[src/rtl/mips_isa_pkg.sv]
`default_nettype none
// ============================================================================
// Module   : mips_isa_pkg
// Brief    : Opcode/funct encodings, request-op enum and halt word shared by
//            the instruction encoder and the control decoder.
// Revision : 1.0
// ============================================================================
package mips_isa_pkg;

    localparam logic [5:0] OP_RTYPE = 6'b000000;
    localparam logic [5:0] OP_LW    = 6'b100011;
    localparam logic [5:0] OP_SW    = 6'b101011;
    localparam logic [5:0] OP_BEQ   = 6'b000100;
    localparam logic [5:0] OP_ADDI  = 6'b001000;

    localparam logic [5:0] FN_ADD   = 6'b100000;
    localparam logic [5:0] FN_SUB   = 6'b100010;
    localparam logic [5:0] FN_AND   = 6'b100100;
    localparam logic [5:0] FN_OR    = 6'b100101;
    localparam logic [5:0] FN_SLT   = 6'b101010;

    // beq $0,$0,-1 : a self-loop that parks the core
    localparam logic [31:0] HALT_WORD = 32'h1000_FFFF;

    typedef enum logic [3:0] {
        REQ_ADD  = 4'd0,
        REQ_SUB  = 4'd1,
        REQ_AND  = 4'd2,
        REQ_OR   = 4'd3,
        REQ_SLT  = 4'd4,
        REQ_LW   = 4'd5,
        REQ_SW   = 4'd6,
        REQ_BEQ  = 4'd7,
        REQ_ADDI = 4'd8
    } req_op_e;

endpackage
`default_nettype wire

[src/rtl/mips_instr_field_pack.sv]
`default_nettype none
// ============================================================================
// Module   : mips_instr_field_pack
// Brief    : Combinational packing of a symbolic request into a MIPS word.
// Revision : 1.0
// ============================================================================
module mips_instr_field_pack
    import mips_isa_pkg::*;
(
    input  logic [3:0]  i_op,
    input  logic [4:0]  i_rs,
    input  logic [4:0]  i_rt,
    input  logic [4:0]  i_rd,
    input  logic [15:0] i_imm,
    output logic [31:0] o_word,
    output logic        o_illegal
);

    always_comb begin
        o_word    = '0;
        o_illegal = 1'b0;
        case (req_op_e'(i_op))
            REQ_ADD:  o_word = {OP_RTYPE, i_rs, i_rt, i_rd, 5'd0, FN_ADD};
            REQ_SUB:  o_word = {OP_RTYPE, i_rs, i_rt, i_rd, 5'd0, FN_SUB};
            REQ_AND:  o_word = {OP_RTYPE, i_rs, i_rt, i_rd, 5'd0, FN_AND};
            REQ_OR:   o_word = {OP_RTYPE, i_rs, i_rt, i_rd, 5'd0, FN_OR};
            REQ_SLT:  o_word = {OP_RTYPE, i_rs, i_rt, i_rd, 5'd0, FN_SLT};
            REQ_LW:   o_word = {OP_LW,   i_rs, i_rt, i_imm};
            REQ_SW:   o_word = {OP_SW,   i_rs, i_rt, i_imm};
            REQ_BEQ:  o_word = {OP_BEQ,  i_rs, i_rt, i_imm};
            REQ_ADDI: o_word = {OP_ADDI, i_rs, i_rt, i_imm};
            default:  o_illegal = 1'b1;
        endcase
    end

endmodule
`default_nettype wire

[src/rtl/mips_instr_encoder.sv]
`default_nettype none
// ============================================================================
// Module   : mips_instr_encoder
// Brief    : Encodes symbolic requests into MIPS words and streams them into
//            imem. MIPS_INSTR_ENC_HALT_WORD_EN appends a halt word at close.
// Revision : 1.0
// ============================================================================
module mips_instr_encoder
    import mips_isa_pkg::*;
#(
    parameter int ADDR_W    = 10,
    parameter int MAX_WORDS = 1024
) (
    input  logic              clk,
    input  logic              rst_n,
    input  logic              i_start,
    input  logic [ADDR_W-1:0] i_base_addr,
    input  logic              i_finish,
    input  logic              i_req_valid,
    output logic              o_req_ready,
    input  logic [3:0]        i_req_op,
    input  logic [4:0]        i_req_rs,
    input  logic [4:0]        i_req_rt,
    input  logic [4:0]        i_req_rd,
    input  logic [15:0]       i_req_imm,
    output logic              o_imem_we,
    input  logic              i_imem_ready,
    output logic [ADDR_W-1:0] o_imem_addr,
    output logic [31:0]       o_imem_wdata,
    output logic              o_busy,
    output logic              o_done,
    output logic [ADDR_W:0]   o_words_written,
    output logic              o_err_illegal,
    output logic              o_err_overflow
);

    localparam logic [ADDR_W-1:0] c_addr_one  = ADDR_W'(1);
    localparam logic [ADDR_W:0]   c_words_one = (ADDR_W+1)'(1);
    localparam logic [ADDR_W:0]   c_max_words = (ADDR_W+1)'(MAX_WORDS);

    typedef enum logic [2:0] {
        S_IDLE   = 3'd0,
        S_ACCEPT = 3'd1,
        S_WRITE  = 3'd2,
        S_TERM   = 3'd3,
        S_DONE   = 3'd4
    } state_e;

    state_e            r_state, w_state_nxt;
    logic [ADDR_W-1:0] r_addr;
    logic [ADDR_W:0]   r_words;
    logic [31:0]       r_wdata;
    logic              r_err_ill, r_err_ovf, r_fin_pend, r_halting;

    logic [31:0] w_enc_word;
    logic        w_illegal, w_full;
    logic        w_req_ready, w_we, w_busy, w_done;
    logic        w_open, w_accept, w_commit, w_set_ill, w_set_ovf, w_load_halt;

    mips_instr_field_pack u_pack (
        .i_op      (i_req_op),
        .i_rs      (i_req_rs),
        .i_rt      (i_req_rt),
        .i_rd      (i_req_rd),
        .i_imm     (i_req_imm),
        .o_word    (w_enc_word),
        .o_illegal (w_illegal)
    );

    assign w_full = (r_words == c_max_words);

    always_ff @(posedge clk) begin
        if (!rst_n) r_state <= S_IDLE;
        else        r_state <= w_state_nxt;
    end

    always_comb begin
        w_state_nxt = r_state;
        w_req_ready = 1'b0;
        w_we        = 1'b0;
        w_busy      = 1'b1;
        w_done      = 1'b0;
        w_open      = 1'b0;
        w_accept    = 1'b0;
        w_commit    = 1'b0;
        w_set_ill   = 1'b0;
        w_set_ovf   = 1'b0;
        w_load_halt = 1'b0;
        case (r_state)
            S_IDLE: begin
                w_busy = 1'b0;
                if (i_start) begin
                    w_open      = 1'b1;
                    w_state_nxt = S_ACCEPT;
                end
            end
            S_ACCEPT: begin
                // finish takes priority, so ready drops to keep the handshake honest
                w_req_ready = !i_finish;
                if (i_finish) begin
                    w_state_nxt = S_TERM;
                end else if (i_req_valid) begin
                    w_set_ill = w_illegal;
                    w_set_ovf = w_full;
                    if (!w_illegal && !w_full) begin
                        w_accept    = 1'b1;
                        w_state_nxt = S_WRITE;
                    end
                end
            end
            S_WRITE: begin
                w_we = 1'b1;
                if (i_imem_ready) begin
                    w_commit = 1'b1;
                    if (r_halting)                   w_state_nxt = S_DONE;
                    else if (r_fin_pend || i_finish) w_state_nxt = S_TERM;
                    else                             w_state_nxt = S_ACCEPT;
                end
            end
            S_TERM: begin
`ifdef MIPS_INSTR_ENC_HALT_WORD_EN
                if (w_full) begin
                    w_set_ovf   = 1'b1;
                    w_state_nxt = S_DONE;
                end else begin
                    w_load_halt = 1'b1;
                    w_state_nxt = S_WRITE;
                end
`else
                w_state_nxt = S_DONE;
`endif
            end
            S_DONE: begin
                w_done      = 1'b1;
                w_state_nxt = S_IDLE;
            end
            default: w_state_nxt = S_IDLE;
        endcase
    end

    always_ff @(posedge clk) begin
        if (!rst_n) begin
            r_addr     <= '0;
            r_words    <= '0;
            r_wdata    <= '0;
            r_err_ill  <= 1'b0;
            r_err_ovf  <= 1'b0;
            r_fin_pend <= 1'b0;
            r_halting  <= 1'b0;
        end else begin
            if (w_open) begin
                r_addr     <= i_base_addr;
                r_words    <= '0;
                r_err_ill  <= 1'b0;
                r_err_ovf  <= 1'b0;
                r_fin_pend <= 1'b0;
                r_halting  <= 1'b0;
            end
            if (w_set_ill) r_err_ill <= 1'b1;
            if (w_set_ovf) r_err_ovf <= 1'b1;
            if (w_accept)  r_wdata   <= w_enc_word;
            if (w_load_halt) begin
                r_wdata   <= HALT_WORD;
                r_halting <= 1'b1;
            end
            if (r_state == S_WRITE && i_finish) r_fin_pend <= 1'b1;
            if (w_commit) begin
                r_addr     <= r_addr + c_addr_one;
                r_words    <= r_words + c_words_one;
                r_fin_pend <= 1'b0;
                r_halting  <= 1'b0;
            end
        end
    end

    assign o_req_ready     = w_req_ready;
    assign o_imem_we       = w_we;
    assign o_imem_addr     = r_addr;
    assign o_imem_wdata    = r_wdata;
    assign o_busy          = w_busy;
    assign o_done          = w_done;
    assign o_words_written = r_words;
    assign o_err_illegal   = r_err_ill;
    assign o_err_overflow  = r_err_ovf;

endmodule
`default_nettype wire

[config.mk]
export PLATFORM = asap7
export DESIGN_NAME = mips_instr_encoder
export DESIGN_NICKNAME = d
export VERILOG_FILES = /design/src/rtl/mips_isa_pkg.sv /design/src/rtl/mips_instr_field_pack.sv /design/src/rtl/mips_instr_encoder.sv
export SDC_FILE = /design/constraint.sdc
export NUM_CORES = 1
export LEC_CHECK = 0
export BUFFER_PORTS_ARGS = -buffer_cell BUFx2_ASAP7_75t_R
export CORE_MARGIN = 1
export CORE_UTILIZATION = 55
export CORNER = BC
export DETAILED_ROUTE_END_ITERATION = 16
export GPL_ROUTABILITY_DRIVEN = 0
export GPL_TIMING_DRIVEN = 1
export PLACE_DENSITY = 0.95
export SLEW_MARGIN = 30
export SYNTH_ARGS = -nofsm -noshare
export SYNTH_HDL_FRONTEND = slang
export SYNTH_SLANG_ARGS = --single-unit
[constraint.sdc]
# times in ps, capacitances in fF
create_clock -name clk -period 370 [get_ports clk]
set_input_delay 37 -clock clk [delete_from_list [all_inputs] [get_ports clk]]
set_output_delay 37 -clock clk [all_outputs]
set_load 5 [all_outputs]
After elaboration in Yosys (flattened, before gate mapping)
Index checks and enable logic that the tools add are counted.
Word-level totals
  flip-flop bits (word level): 59
  input port bits: 51
  output and inout port bits: 59
  word-level logic and storage cells: 76
Cells by class
  $add $sub $neg: 2
  equal/unequal tests: 17
  mux-type cells: 35
  bitwise gates (word level): 1
  reduce and logical (&&, ||, !) cells: 14
Operators with widths (count)
  $pmux 32 s9: 1
  $mux 1: 23
  $mux 11: 2
  $mux 10: 2
  $eq 4x3->1 const B: 4
  $mux 3: 5
  $pmux 3 s4: 1
  $add 11x1->11 const B: 1
  $eq 11x11->1 const B: 1
  $add 10x1->10 const B: 1
  $reduce_or 9->1: 1
  $eq 4x2->1 const B: 2
  $reduce_bool 2->1: 4
  $eq 3x2->1 const B: 2
  $ne 3x3->1 const B: 2
  $eq 4x1->1 const B: 1
  $eq 4x4->1 const B: 1
  $logic_not 4->1: 1
  $ne 2x2->1 const B: 2
  $reduce_and 4->1: 1
  $eq 3x1->1 const B: 1
  $eq 3x3->1 const B: 1
  $logic_not 3->1: 1
  $logic_and 1x1->1: 2
  other kinds (5): 6

Logic depth before layout (Yosys ltp)
Gate-level depths: netlist of run 1.
  depth in word-level cells: 7
  gate-level depth with buffers: 8
  gate-level depth less buffers: 5

Cells and area by module
A second synthesis of run 1 with hierarchy kept.
Second synthesis, totals
  cell total of the unflattened synthesis: 412
  area total of the unflattened synthesis: 50.505 um^2
By module, submodules not included
  mips_instr_encoder: times used 1, cells an instance 336, area each 42.792 um^2, sequential area each 17.204 um^2
  mips_instr_field_pack: times used 1, cells an instance 76, area each 7.713 um^2, sequential area each 0.000 um^2

Worst setup path after synthesis of run 1
OpenSTA, ideal clock, no wires.
  kind: register to register
  start: register r_state[1]
  end: register r_wdata[14] (netlist: o_imem_wdata[14])
  library setup time: 10.1 ps
  data arrival time: 189.4 ps
  required time: 359.9 ps
  setup slack: 170.6 ps
  stages on the path, launching flop included: 8
  path buffers: 2
  clock period less this slack: 199.4 ps
  cells stage by stage: DFFHQNx1 > BUFx6f > INVx4 > OR5x1 > OR3x2 > BUFx6f > AO221x1 > OA211x2
Between the ends
  word-level cells in the longest chain between the ends: 2
Ends and longest elaborated chain
  start, declared: line mips_instr_encoder.sv:49  | state_e r_state, w_state_nxt;
  start signal, assigned: line mips_instr_encoder.sv:74  | else r_state <= w_state_nxt;
  $eq 3x1->1: line mips_instr_encoder.sv:89  | case (r_state)
  $mux 1: line mips_instr_encoder.sv:89
  end signal, assigned: line mips_instr_encoder.sv:161  | if (w_accept) r_wdata <= w_enc_word;
  end, declared: line mips_instr_encoder.sv:52  | logic [31:0] r_wdata;
No other way between the ends.
A chain may end at the register's enable or synchronous reset.

Final worst setup path of run 1
  start: register r_state[1]
  end: register r_wdata[12] (netlist: o_imem_wdata[12])
The elaborated chain is that of the path after synthesis.

==> results of run 1 <==
[power by group]
part	switching (mW)	total, mW	internal, mW
Sequential	0.0126	0.258	0.245
Combinational	0.0733	0.131	0.0575
Clock	0.0770	0.152	0.0751
Total	0.163	0.541	0.378
[final timing paths]
check / start / to / slack, ps
setup / recovery: r_state[1] / o_imem_wdata[12] / 112
hold / removal: i_req_rt[0] / o_imem_wdata[16] / 8
setup reg to reg: r_state[1] / o_imem_wdata[12] / 112
hold reg to reg: o_imem_wdata[1] / o_imem_wdata[1] / 45
[layout make-up]
cell class,instances,share of cell area
Tap cell,64,0.0357
Clock buffer,7,0.0198
Multi-Input combinational cell,213,0.419
Tie cell,1,0.000837
Sequential cell,56,0.313
Clock inverter,1,0.00140
Timing Repair Buffer,108,0.151
Inverter,70,0.0594
[placed cells by master, fill, tap and decap left out, types with 2 or more instances in the layout]
cell type	n
AND2x2	23
AOI221x1	2
NAND2x1	18
AND4x1	5
OA211x2	26
OR5x1	3
INVx1	69
OR4x1	5
OA21x2	32
AND3x1	20
AO21x1	19
BUFx2	113
AO221x1	8
NOR2x1	7
OAI21x1	4
OR2x2	3
AOI21x1	4
AO32x1	12
OR3x1	14
DFFHQNx1	56
[registers in the layout (all words and copies together) (netlist names)]
name	count
o_words_written	11
r_state	3
o_imem_wdata	29
o_err_illegal	1
o_imem_addr	10
r_fin_pend	1
o_err_overflow	1
[metrics by stage]
stage,cells,setup slack (ps),cell area (µm²),hold slack (ps),util
final,520,112,52.2,8.32,0.683
after global routing,520,109,52.2,5.50,0.683
after CTS,520,120,52.2,8.67,0.683
after detailed placement,512,119,51.1,42.2,0.668
after global placement,512,121,51.1,42.4,0.668
after floorplan,365,171,43.4,40.6,-
[logic make-up (layout without fill, tap and decap cells)]
kind of cell,count (synthesis),after routing,synth area share
buf+inv,95,186,0.119
xor+xnor,1,1,0.00369
compound gates,110,110,0.286
flops,56,56,0.376
other cells,1,1,0.00101
simple gates,102,102,0.215
[metal layers]
metal / wire length [µm] / vias to the layer above / GRT usage
M4: 120 / 54 / 0.0455
M1: - / 1429 / -
M3: 465 / 284 / 0.192
M2: 356 / 1897 / 0.209
M6: 0 / 0 / 0
M5: 33 / 0 / 0.0253
M7: 0 / - / 0
==> impl_metrics.ini, run 1 <==
[grt]
grt_pass1_wl_um = 1550
grt_usage = 0.0968
grt_overflow = 0
grt_pass1_vias = 3339
grt_max_degree = 55

[yosys]
synth_cell_types = 32
synth_top_cell_by_area = DFFHQNx1
synthCells = 365
yosysWarnings = 1
yosys.area.top_type_share = 0.376
async_flop_share = 0
synth_most_common_cell = INVx1
synth_common_cells = INVx1 (69), DFFHQNx1 (56), OA21x2 (32)
ys_top_cells_by_area = DFFHQNx1 (38%), OA21x2 (7.5%), OA211x2 (7.0%), INVx1 (6.9%), AND2x2 (4.6%)
synth_area_per_cell_um2 = 0.119
syn_nets = 416
synth-seq-area-share = 0.376
synth_seq_cells = 56
syn_area_um2 = 43.4
synth-main-ff-cell = DFFHQNx1

[finish]
drive_above_1_share = 0.447
fin_nets = 506
antenna_cells = 0
seq_area_um2 = 16.3
multiInputGateArea_um2 = 21.9
fillerInstances = 405
syn_to_final_growth_pct = 20.2

[worst_setup_path]
path_buf_inv = 1
ff2ff_path_depth = 5
cp_data_arrival_time_ps = 300
worst-path-stages = 5
crit_chain = INVx4, OR5x1, OR3x2, AO221x1, OA211x2
cp_slowest_cell = OR3x2
cp_top_family = simple AND/OR/NAND/NOR gates
crit_required_ps = 412
crit_type = flop to flop
max_stage_delay_ps = 64
cp-start-kind = flop
end_kind = flop
crit_path_max_fanout = 41

[clock_network]
cts_setup_buffers = 0
clock_latency_ps = 44
cts.sinks = 56
cts_root_buffer = BUFx2
clockBufferDepth = 2
ctsResizeCount = 0
cts_tree = built
cts_hold_buf = 0
numCtsBuffers = 5
clk_pin_slew_worst_paths_ps = 40
htreeDepth = 2

[drt]
firstDrtPassIters = 3
wirelength_um = 975
viasPerCell = 7.05
route.detailed.drc = 0
wl_per_cell_um = 1.88
antenna_left = 0
vias = 3664
drt_iter0_drc = 98

[power_and_ir_drop]
ir_worst_vdd_mv = 2.92
power.density_nw_per_um2 = 10400
power.total_mw = 0.541
p_leak_nw = 33.0

[timing]
finalClockSkew_ps = 4.39
post-route-period-util = 0.697
rsz0062_at_grt = no
relSlewSlack = 0.593
fmax_mhz = 3880
fin_tns_setup_ps = 0
worst_pin_slew_ps = 130
min_period_ps = 258
hold_viol = 0
finalMaxSlewViolations = 0
setup_violations = 0

[place]
dpl.hpwl_um = 729
numPortBuffers = 108

[job]
cap_violations = 0

[die]
die_y_um = 10.9
row_count = 32
core_um2 = 76.5
start_util = 0.568
die_area_um2 = 119
dieWidth_um = 10.9
boundaryPins = 110

[worst_hold_path]
hold_depth = 2
hold_path.class = input port to flop

[status]
status = complete, no violations
(Power assumes the default switching activity.)
==> run 2, diff against run 1 <==
- ABC_AREA: default -> 1
- CORE_UTILIZATION: 55 -> 49
- PLACE_DENSITY: 0.95 -> 0.9
- clock period: 370 -> 230 ps (I/O delays scaled with it)
==> impl_metrics.ini, run 2 <==
[status]
status = complete, no violations

[die]
die_area_um2 = 151
dieWidth_um = 12.3
row_count = 37
boundaryPins = 110
start_util = 0.506
die_y_um = 12.3
core_um2 = 102

[timing]
fin_ws_ps = 8.53
post-route-period-util = 0.963
hold_ws_ps = 2.34
finalClockSkew_ps = 5.14
relSlewSlack = 0.661
finalMaxSlewViolations = 0
hold_viol = 0
setup_violations = 0
worst_pin_slew_ps = 108
fmax_mhz = 4520
fin_tns_setup_ps = 0
rsz0062_at_grt = no
min_period_ps = 221

[worst_setup_path]
reg2reg_to = o_imem_wdata[11]
crit_type = flop to primary output
cp_data_arrival_time_ps = 198
crit_required_ps = 207
reg2reg_from = o_words_written[5]
cp_slowest_cell = DFFHQNx2
cp-start-kind = flop
max_stage_delay_ps = 52
ff2ff_path_depth = 9
crit_chain = AND2x2, AND3x1, BUFx3, BUFx2
crit_start = r_state[2]
rrSetupSlack_ps = 16
crit_path_max_fanout = 12
end_kind = primary output
crit_path_end = o_req_ready

[job]
cap_violations = 0

[yosys]
synth-main-ff-cell = DFFHQNx1
syn_nets = 495
ys_top_cells_by_area = DFFHQNx1 (31%), OAI21x1 (9.0%), INVx1 (7.8%), NOR2x2 (6.7%), NAND2x1 (6.4%)
synth_common_cells = INVx1 (93), DFFHQNx1 (56), OAI21x1 (40)
synth_most_common_cell = INVx1
synth_cell_types = 30
syn_area_um2 = 51.9
synth_top_cell_by_area = DFFHQNx1
synth_seq_cells = 56
synth-seq-area-share = 0.315
yosys.area.top_type_share = 0.315
synth_area_per_cell_um2 = 0.117
async_flop_share = 0
yosysWarnings = 1
synthCells = 444

[finish]
layout_common_cells = BUFx2 (131), INVx1 (93), DFFHQNx1 (54), OAI21x1 (40), NAND2x1 (38)
final_design_area_no_fill_um2 = 63.3
fin_nets = 623
final_util = 0.617
antenna_cells = 0
drive_above_1_share = 0.397
syn_to_final_growth_pct = 22.0
fin_cells = 646
largest_register_ffs = 29
final_common_cell = BUFx2

[grt]
use_m3 = 0.180
grt_overflow = 0
grt_usage = 0.0861
grt_max_degree = 36
grt_pass1_wl_um = 1740
grt_use_m4 = 0.0306
grt_pass1_vias = 3999
use_m2 = 0.181
busiest_layer = M2

[drt]
route.detailed.drc = 0
wirelength_um = 1050
vias = 4035
antenna_left = 0
firstDrtPassIters = 4
wl_per_cell_um = 1.63
wl_m3_um = 515
drt_iter0_drc = 55
viasPerCell = 6.25
wl_m4_um = 127
wl_m2_um = 359

[place]
dp.cells = 618
dpl.hpwl_um = 834
post-place-ws_ps = 22.0
numPortBuffers = 108
postPlaceCellArea_um2 = 61.1

[clock_network]
clock_latency_ps = 44
clockBufferDepth = 2
htreeDepth = 2
cts_root_buffer = BUFx2
numCtsBuffers = 5
cts.sinks = 56
cts_tree = built
clk_pin_slew_worst_paths_ps = 38

[power_and_ir_drop]
power.density_nw_per_um2 = 14400
p_leak_nw = 38.3
ir_worst_vdd_mv = 4.52
power.total_mw = 0.911

[worst_hold_path]
hold_path.class = input port to flop
==> run 2: changes by cell type in the layout (fill, tap and decap cells not counted), sizes merged, moves of 12 or more <==
cell,change
BUF,+31
OR3,-13
OAI21,+36
AND2,+12
NAND2,+21
OA211,-26
AOI21,+18
OA21,-18
NOR2,+53
INV,+26
==> run 2: area by class of cell <==
| cell class | instances | area, µm² |
|---|---|---|
| Tie cell | 1 | 0.0437 |
| Inverter | 95 | 4.18 |
| Timing Repair Buffer | 141 | 10.6 |
| Multi-Input combinational cell | 272 | 29.5 |
| Tap cell | 74 | 2.16 |
| Sequential cell | 56 | 16.4 |
| Clock inverter | 2 | 0.146 |
| Clock buffer | 5 | 0.365 |
| Fill cell | 517 | 39.2 |
==> run 2: where the power goes <==
part | internal (mW) | switching [mW] | total (mW)
Combinational | 0.131 | 0.208 | 0.339
Clock | 0.0353 | 0.118 | 0.154
Sequential | 0.402 | 0.0158 | 0.418
==> run 2: worst max-delay path: cells and delay by family, from the launching register on <==
family	cells	cell delay, ps
buffers and inverters	2	56
DFF	1	52
and+or+nand+nor	2	45
==> run 2: cell families (layout without fill, tap and decap cells) <==
logic type,after synthesis,in the layout,share of synthesized area
compound gates,99,99,0.222
buf+inv,115,243,0.116
flops,56,56,0.315
other cells,1,1,0.000843
simple gates,173,173,0.346
==> run 2: repair_timing <==
item	CTS	global route
setup buffers	0	3
resized for setup	0	2
hold buffers	17	1
endpoints found under the hold margin	17	1
setup endpoints to repair	0	1
==> run 2: layer usage <==
layer / up-vias / share of wire
M4: 61 / 0.12
M5: 0 / 0.049
M3: 261 / 0.49
M6: 0 / 0
M2: 2084 / 0.34
M1: 1629 / -
M7: - / 0
==> run 2: worst min-delay path by stage <==
stage                              start          endpoint  slack, ps  depth (start not counted)
after floorplan           i_base_addr[4]    o_imem_addr[4]         27                          2
after global placement    i_base_addr[3]    o_imem_addr[3]         40                          3
after detailed placement  i_base_addr[4]    o_imem_addr[4]         41                          3
after CTS                 i_base_addr[0]    o_imem_addr[0]          2                          4
after global routing         i_req_rt[2]  o_imem_wdata[18]          1                          4
final                     i_base_addr[1]    o_imem_addr[1]          2                          4
==> run 3, diff against run 2 <==
- ABC_AREA: 1 -> default
- CORE_UTILIZATION: 49 -> 47
- PLACE_DENSITY: 0.9 -> 0.89
==> impl_metrics.ini, run 3 (synthesis gave the netlist of run 1 again) <==
[worst_setup_path]
cp_slowest_cell = DFFHQNx1
cp-start-kind = flop
max_stage_delay_ps = 59
crit_path_max_fanout = 22
crit_required_ps = 267
end_kind = flop
crit_type = flop to flop
reg2reg_to = o_imem_wdata[20]
rrSetupSlack_ps = 11
reg2reg_from = r_state[0]
crit_chain = OR5x1, OR3x2, BUFx6f, NAND2x1, OA211x2
ff2ff_path_depth = 5
cp_data_arrival_time_ps = 256

[timing]
hold_viol = 0
hold_ws_ps = 1.86
rsz0062_at_grt = no
fin_ws_ps = 10.9
finalMaxSlewViolations = 0
fmax_mhz = 4560
relSlewSlack = 0.555
fin_tns_setup_ps = 0
worst_pin_slew_ps = 142
post-route-period-util = 0.953
finalClockSkew_ps = 4.45
min_period_ps = 219
setup_violations = 0

[die]
boundaryPins = 110
row_count = 35
die_y_um = 11.6
dieWidth_um = 11.6
die_area_um2 = 135
start_util = 0.481
core_um2 = 90.3

[place]
post-place-ws_ps = 12.9
numPortBuffers = 108
dp.cells = 532
dpl.hpwl_um = 735

[finish]
fin_nets = 538
antenna_cells = 0
drive_above_1_share = 0.484
largest_register_ffs = 29
layout_common_cells = BUFx2 (132), INVx1 (69), DFFHQNx1 (56), OA21x2 (32), OA211x2 (26)
syn_to_final_growth_pct = 26.3
fin_cells = 558
final_common_cell = BUFx2

[drt]
route.detailed.drc = 0
viasPerCell = 6.70
vias = 3736
antenna_left = 0
wl_per_cell_um = 1.76
wirelength_um = 982
drt_iter0_drc = 67
firstDrtPassIters = 4

[power_and_ir_drop]
power.total_mw = 0.860
p_int_mw = 0.603
p_seq_frac = 0.480
p_leak_nw = 35.5
pwr-share-comb = 0.264
clockPowerShare = 0.256
ir_worst_vdd_mv = 5.09
power.density_nw_per_um2 = 15700
switching_power_mw = 0.257
p_sw_frac = 0.299

[clock_network]
clock_latency_ps = 43
ctsResizeCount = 0
numCtsBuffers = 5
cts.sinks = 56
cts_root_buffer = BUFx2
htreeDepth = 2
clockBufferDepth = 2
cts_tree = built
clk_pin_slew_worst_paths_ps = 35

[worst_hold_path]
hold_end = o_imem_wdata[7]
min_from = i_req_imm[7]
hold_path.class = input port to flop
hold_depth = 3

[job]
cap_violations = 0

[grt]
grt_usage = 0.0862
grt_pass1_wl_um = 1570
grt_pass1_vias = 3545
grt_overflow = 0
grt_max_degree = 55

[status]
status = complete, no violations
run 3: worst max path at each step:
| stage | start | to | depth (start not counted) |
|---|---|---|---|
| global route | r_state[0] | o_imem_wdata[24] | 5 |
| CTS | r_state[0] | o_imem_wdata[21] | 5 |
| floorplan | r_state[1] | o_imem_wdata[14] | 7 |
| global placement | r_state[0] | o_imem_wdata[20] | 5 |
| finish | r_state[0] | o_imem_wdata[20] | 5 |
| detailed placement | r_state[0] | o_imem_wdata[24] | 5 |
run 3: stage by stage:
| step | cell area (µm²) | util |
|---|---|---|
| after floorplan | 43.4 | - |
| after global placement | 52.6 | 0.582 |
| after detailed placement | 52.6 | 0.582 |
| after CTS | 54.7 | 0.605 |
| after global routing | 54.9 | 0.608 |
| final | 54.9 | 0.608 |
run 3: power by group through the flow:
stage	registers, mW	logic [mW]	clock network, mW
final	0.412	0.227	0.220
after global routing	0.414	0.236	0.230
after CTS	0.412	0.226	0.222
after detailed placement	0.426	0.220	0
after global placement	0.426	0.217	0
after floorplan	0.422	0.171	0
run 3: layer usage:
| layer | GRT usage | wire length [µm] | vias to the layer above |
|---|---|---|---|
| M1 | - | - | 1493 |
| M2 | 0.182 | 345 | 1898 |
| M3 | 0.174 | 468 | 292 |
| M4 | 0.0437 | 130 | 53 |
| M5 | 0.0205 | 37 | 0 |
| M6 | 0 | 0 | 0 |
| M7 | 0 | 0 | - |
run 3: critical path, delay by kind of cell (launching register included):
family                 cells  cell delay [ps]
AOI/OAI and AO/OA          1               20
buffers and inverters      1               30
DFF                        1               59
and+or+nand+nor            3               97
run 3: what timing repair did:
action | in CTS | in global routing
hold buffers | 15 | 3
endpoints found under the hold margin | 15 | 3
setup buffers | 0 | 0
run 3: final cells by class:
type                            instances  area, µm²
Tap cell                               70       2.04
Tie cell                                1     0.0437
Clock buffer                            8      0.991
Timing Repair Buffer                  140       10.5
Inverter                               70       3.11
Sequential cell                        56       16.3
Fill cell                             467       35.4
Multi-Input combinational cell        213       21.9
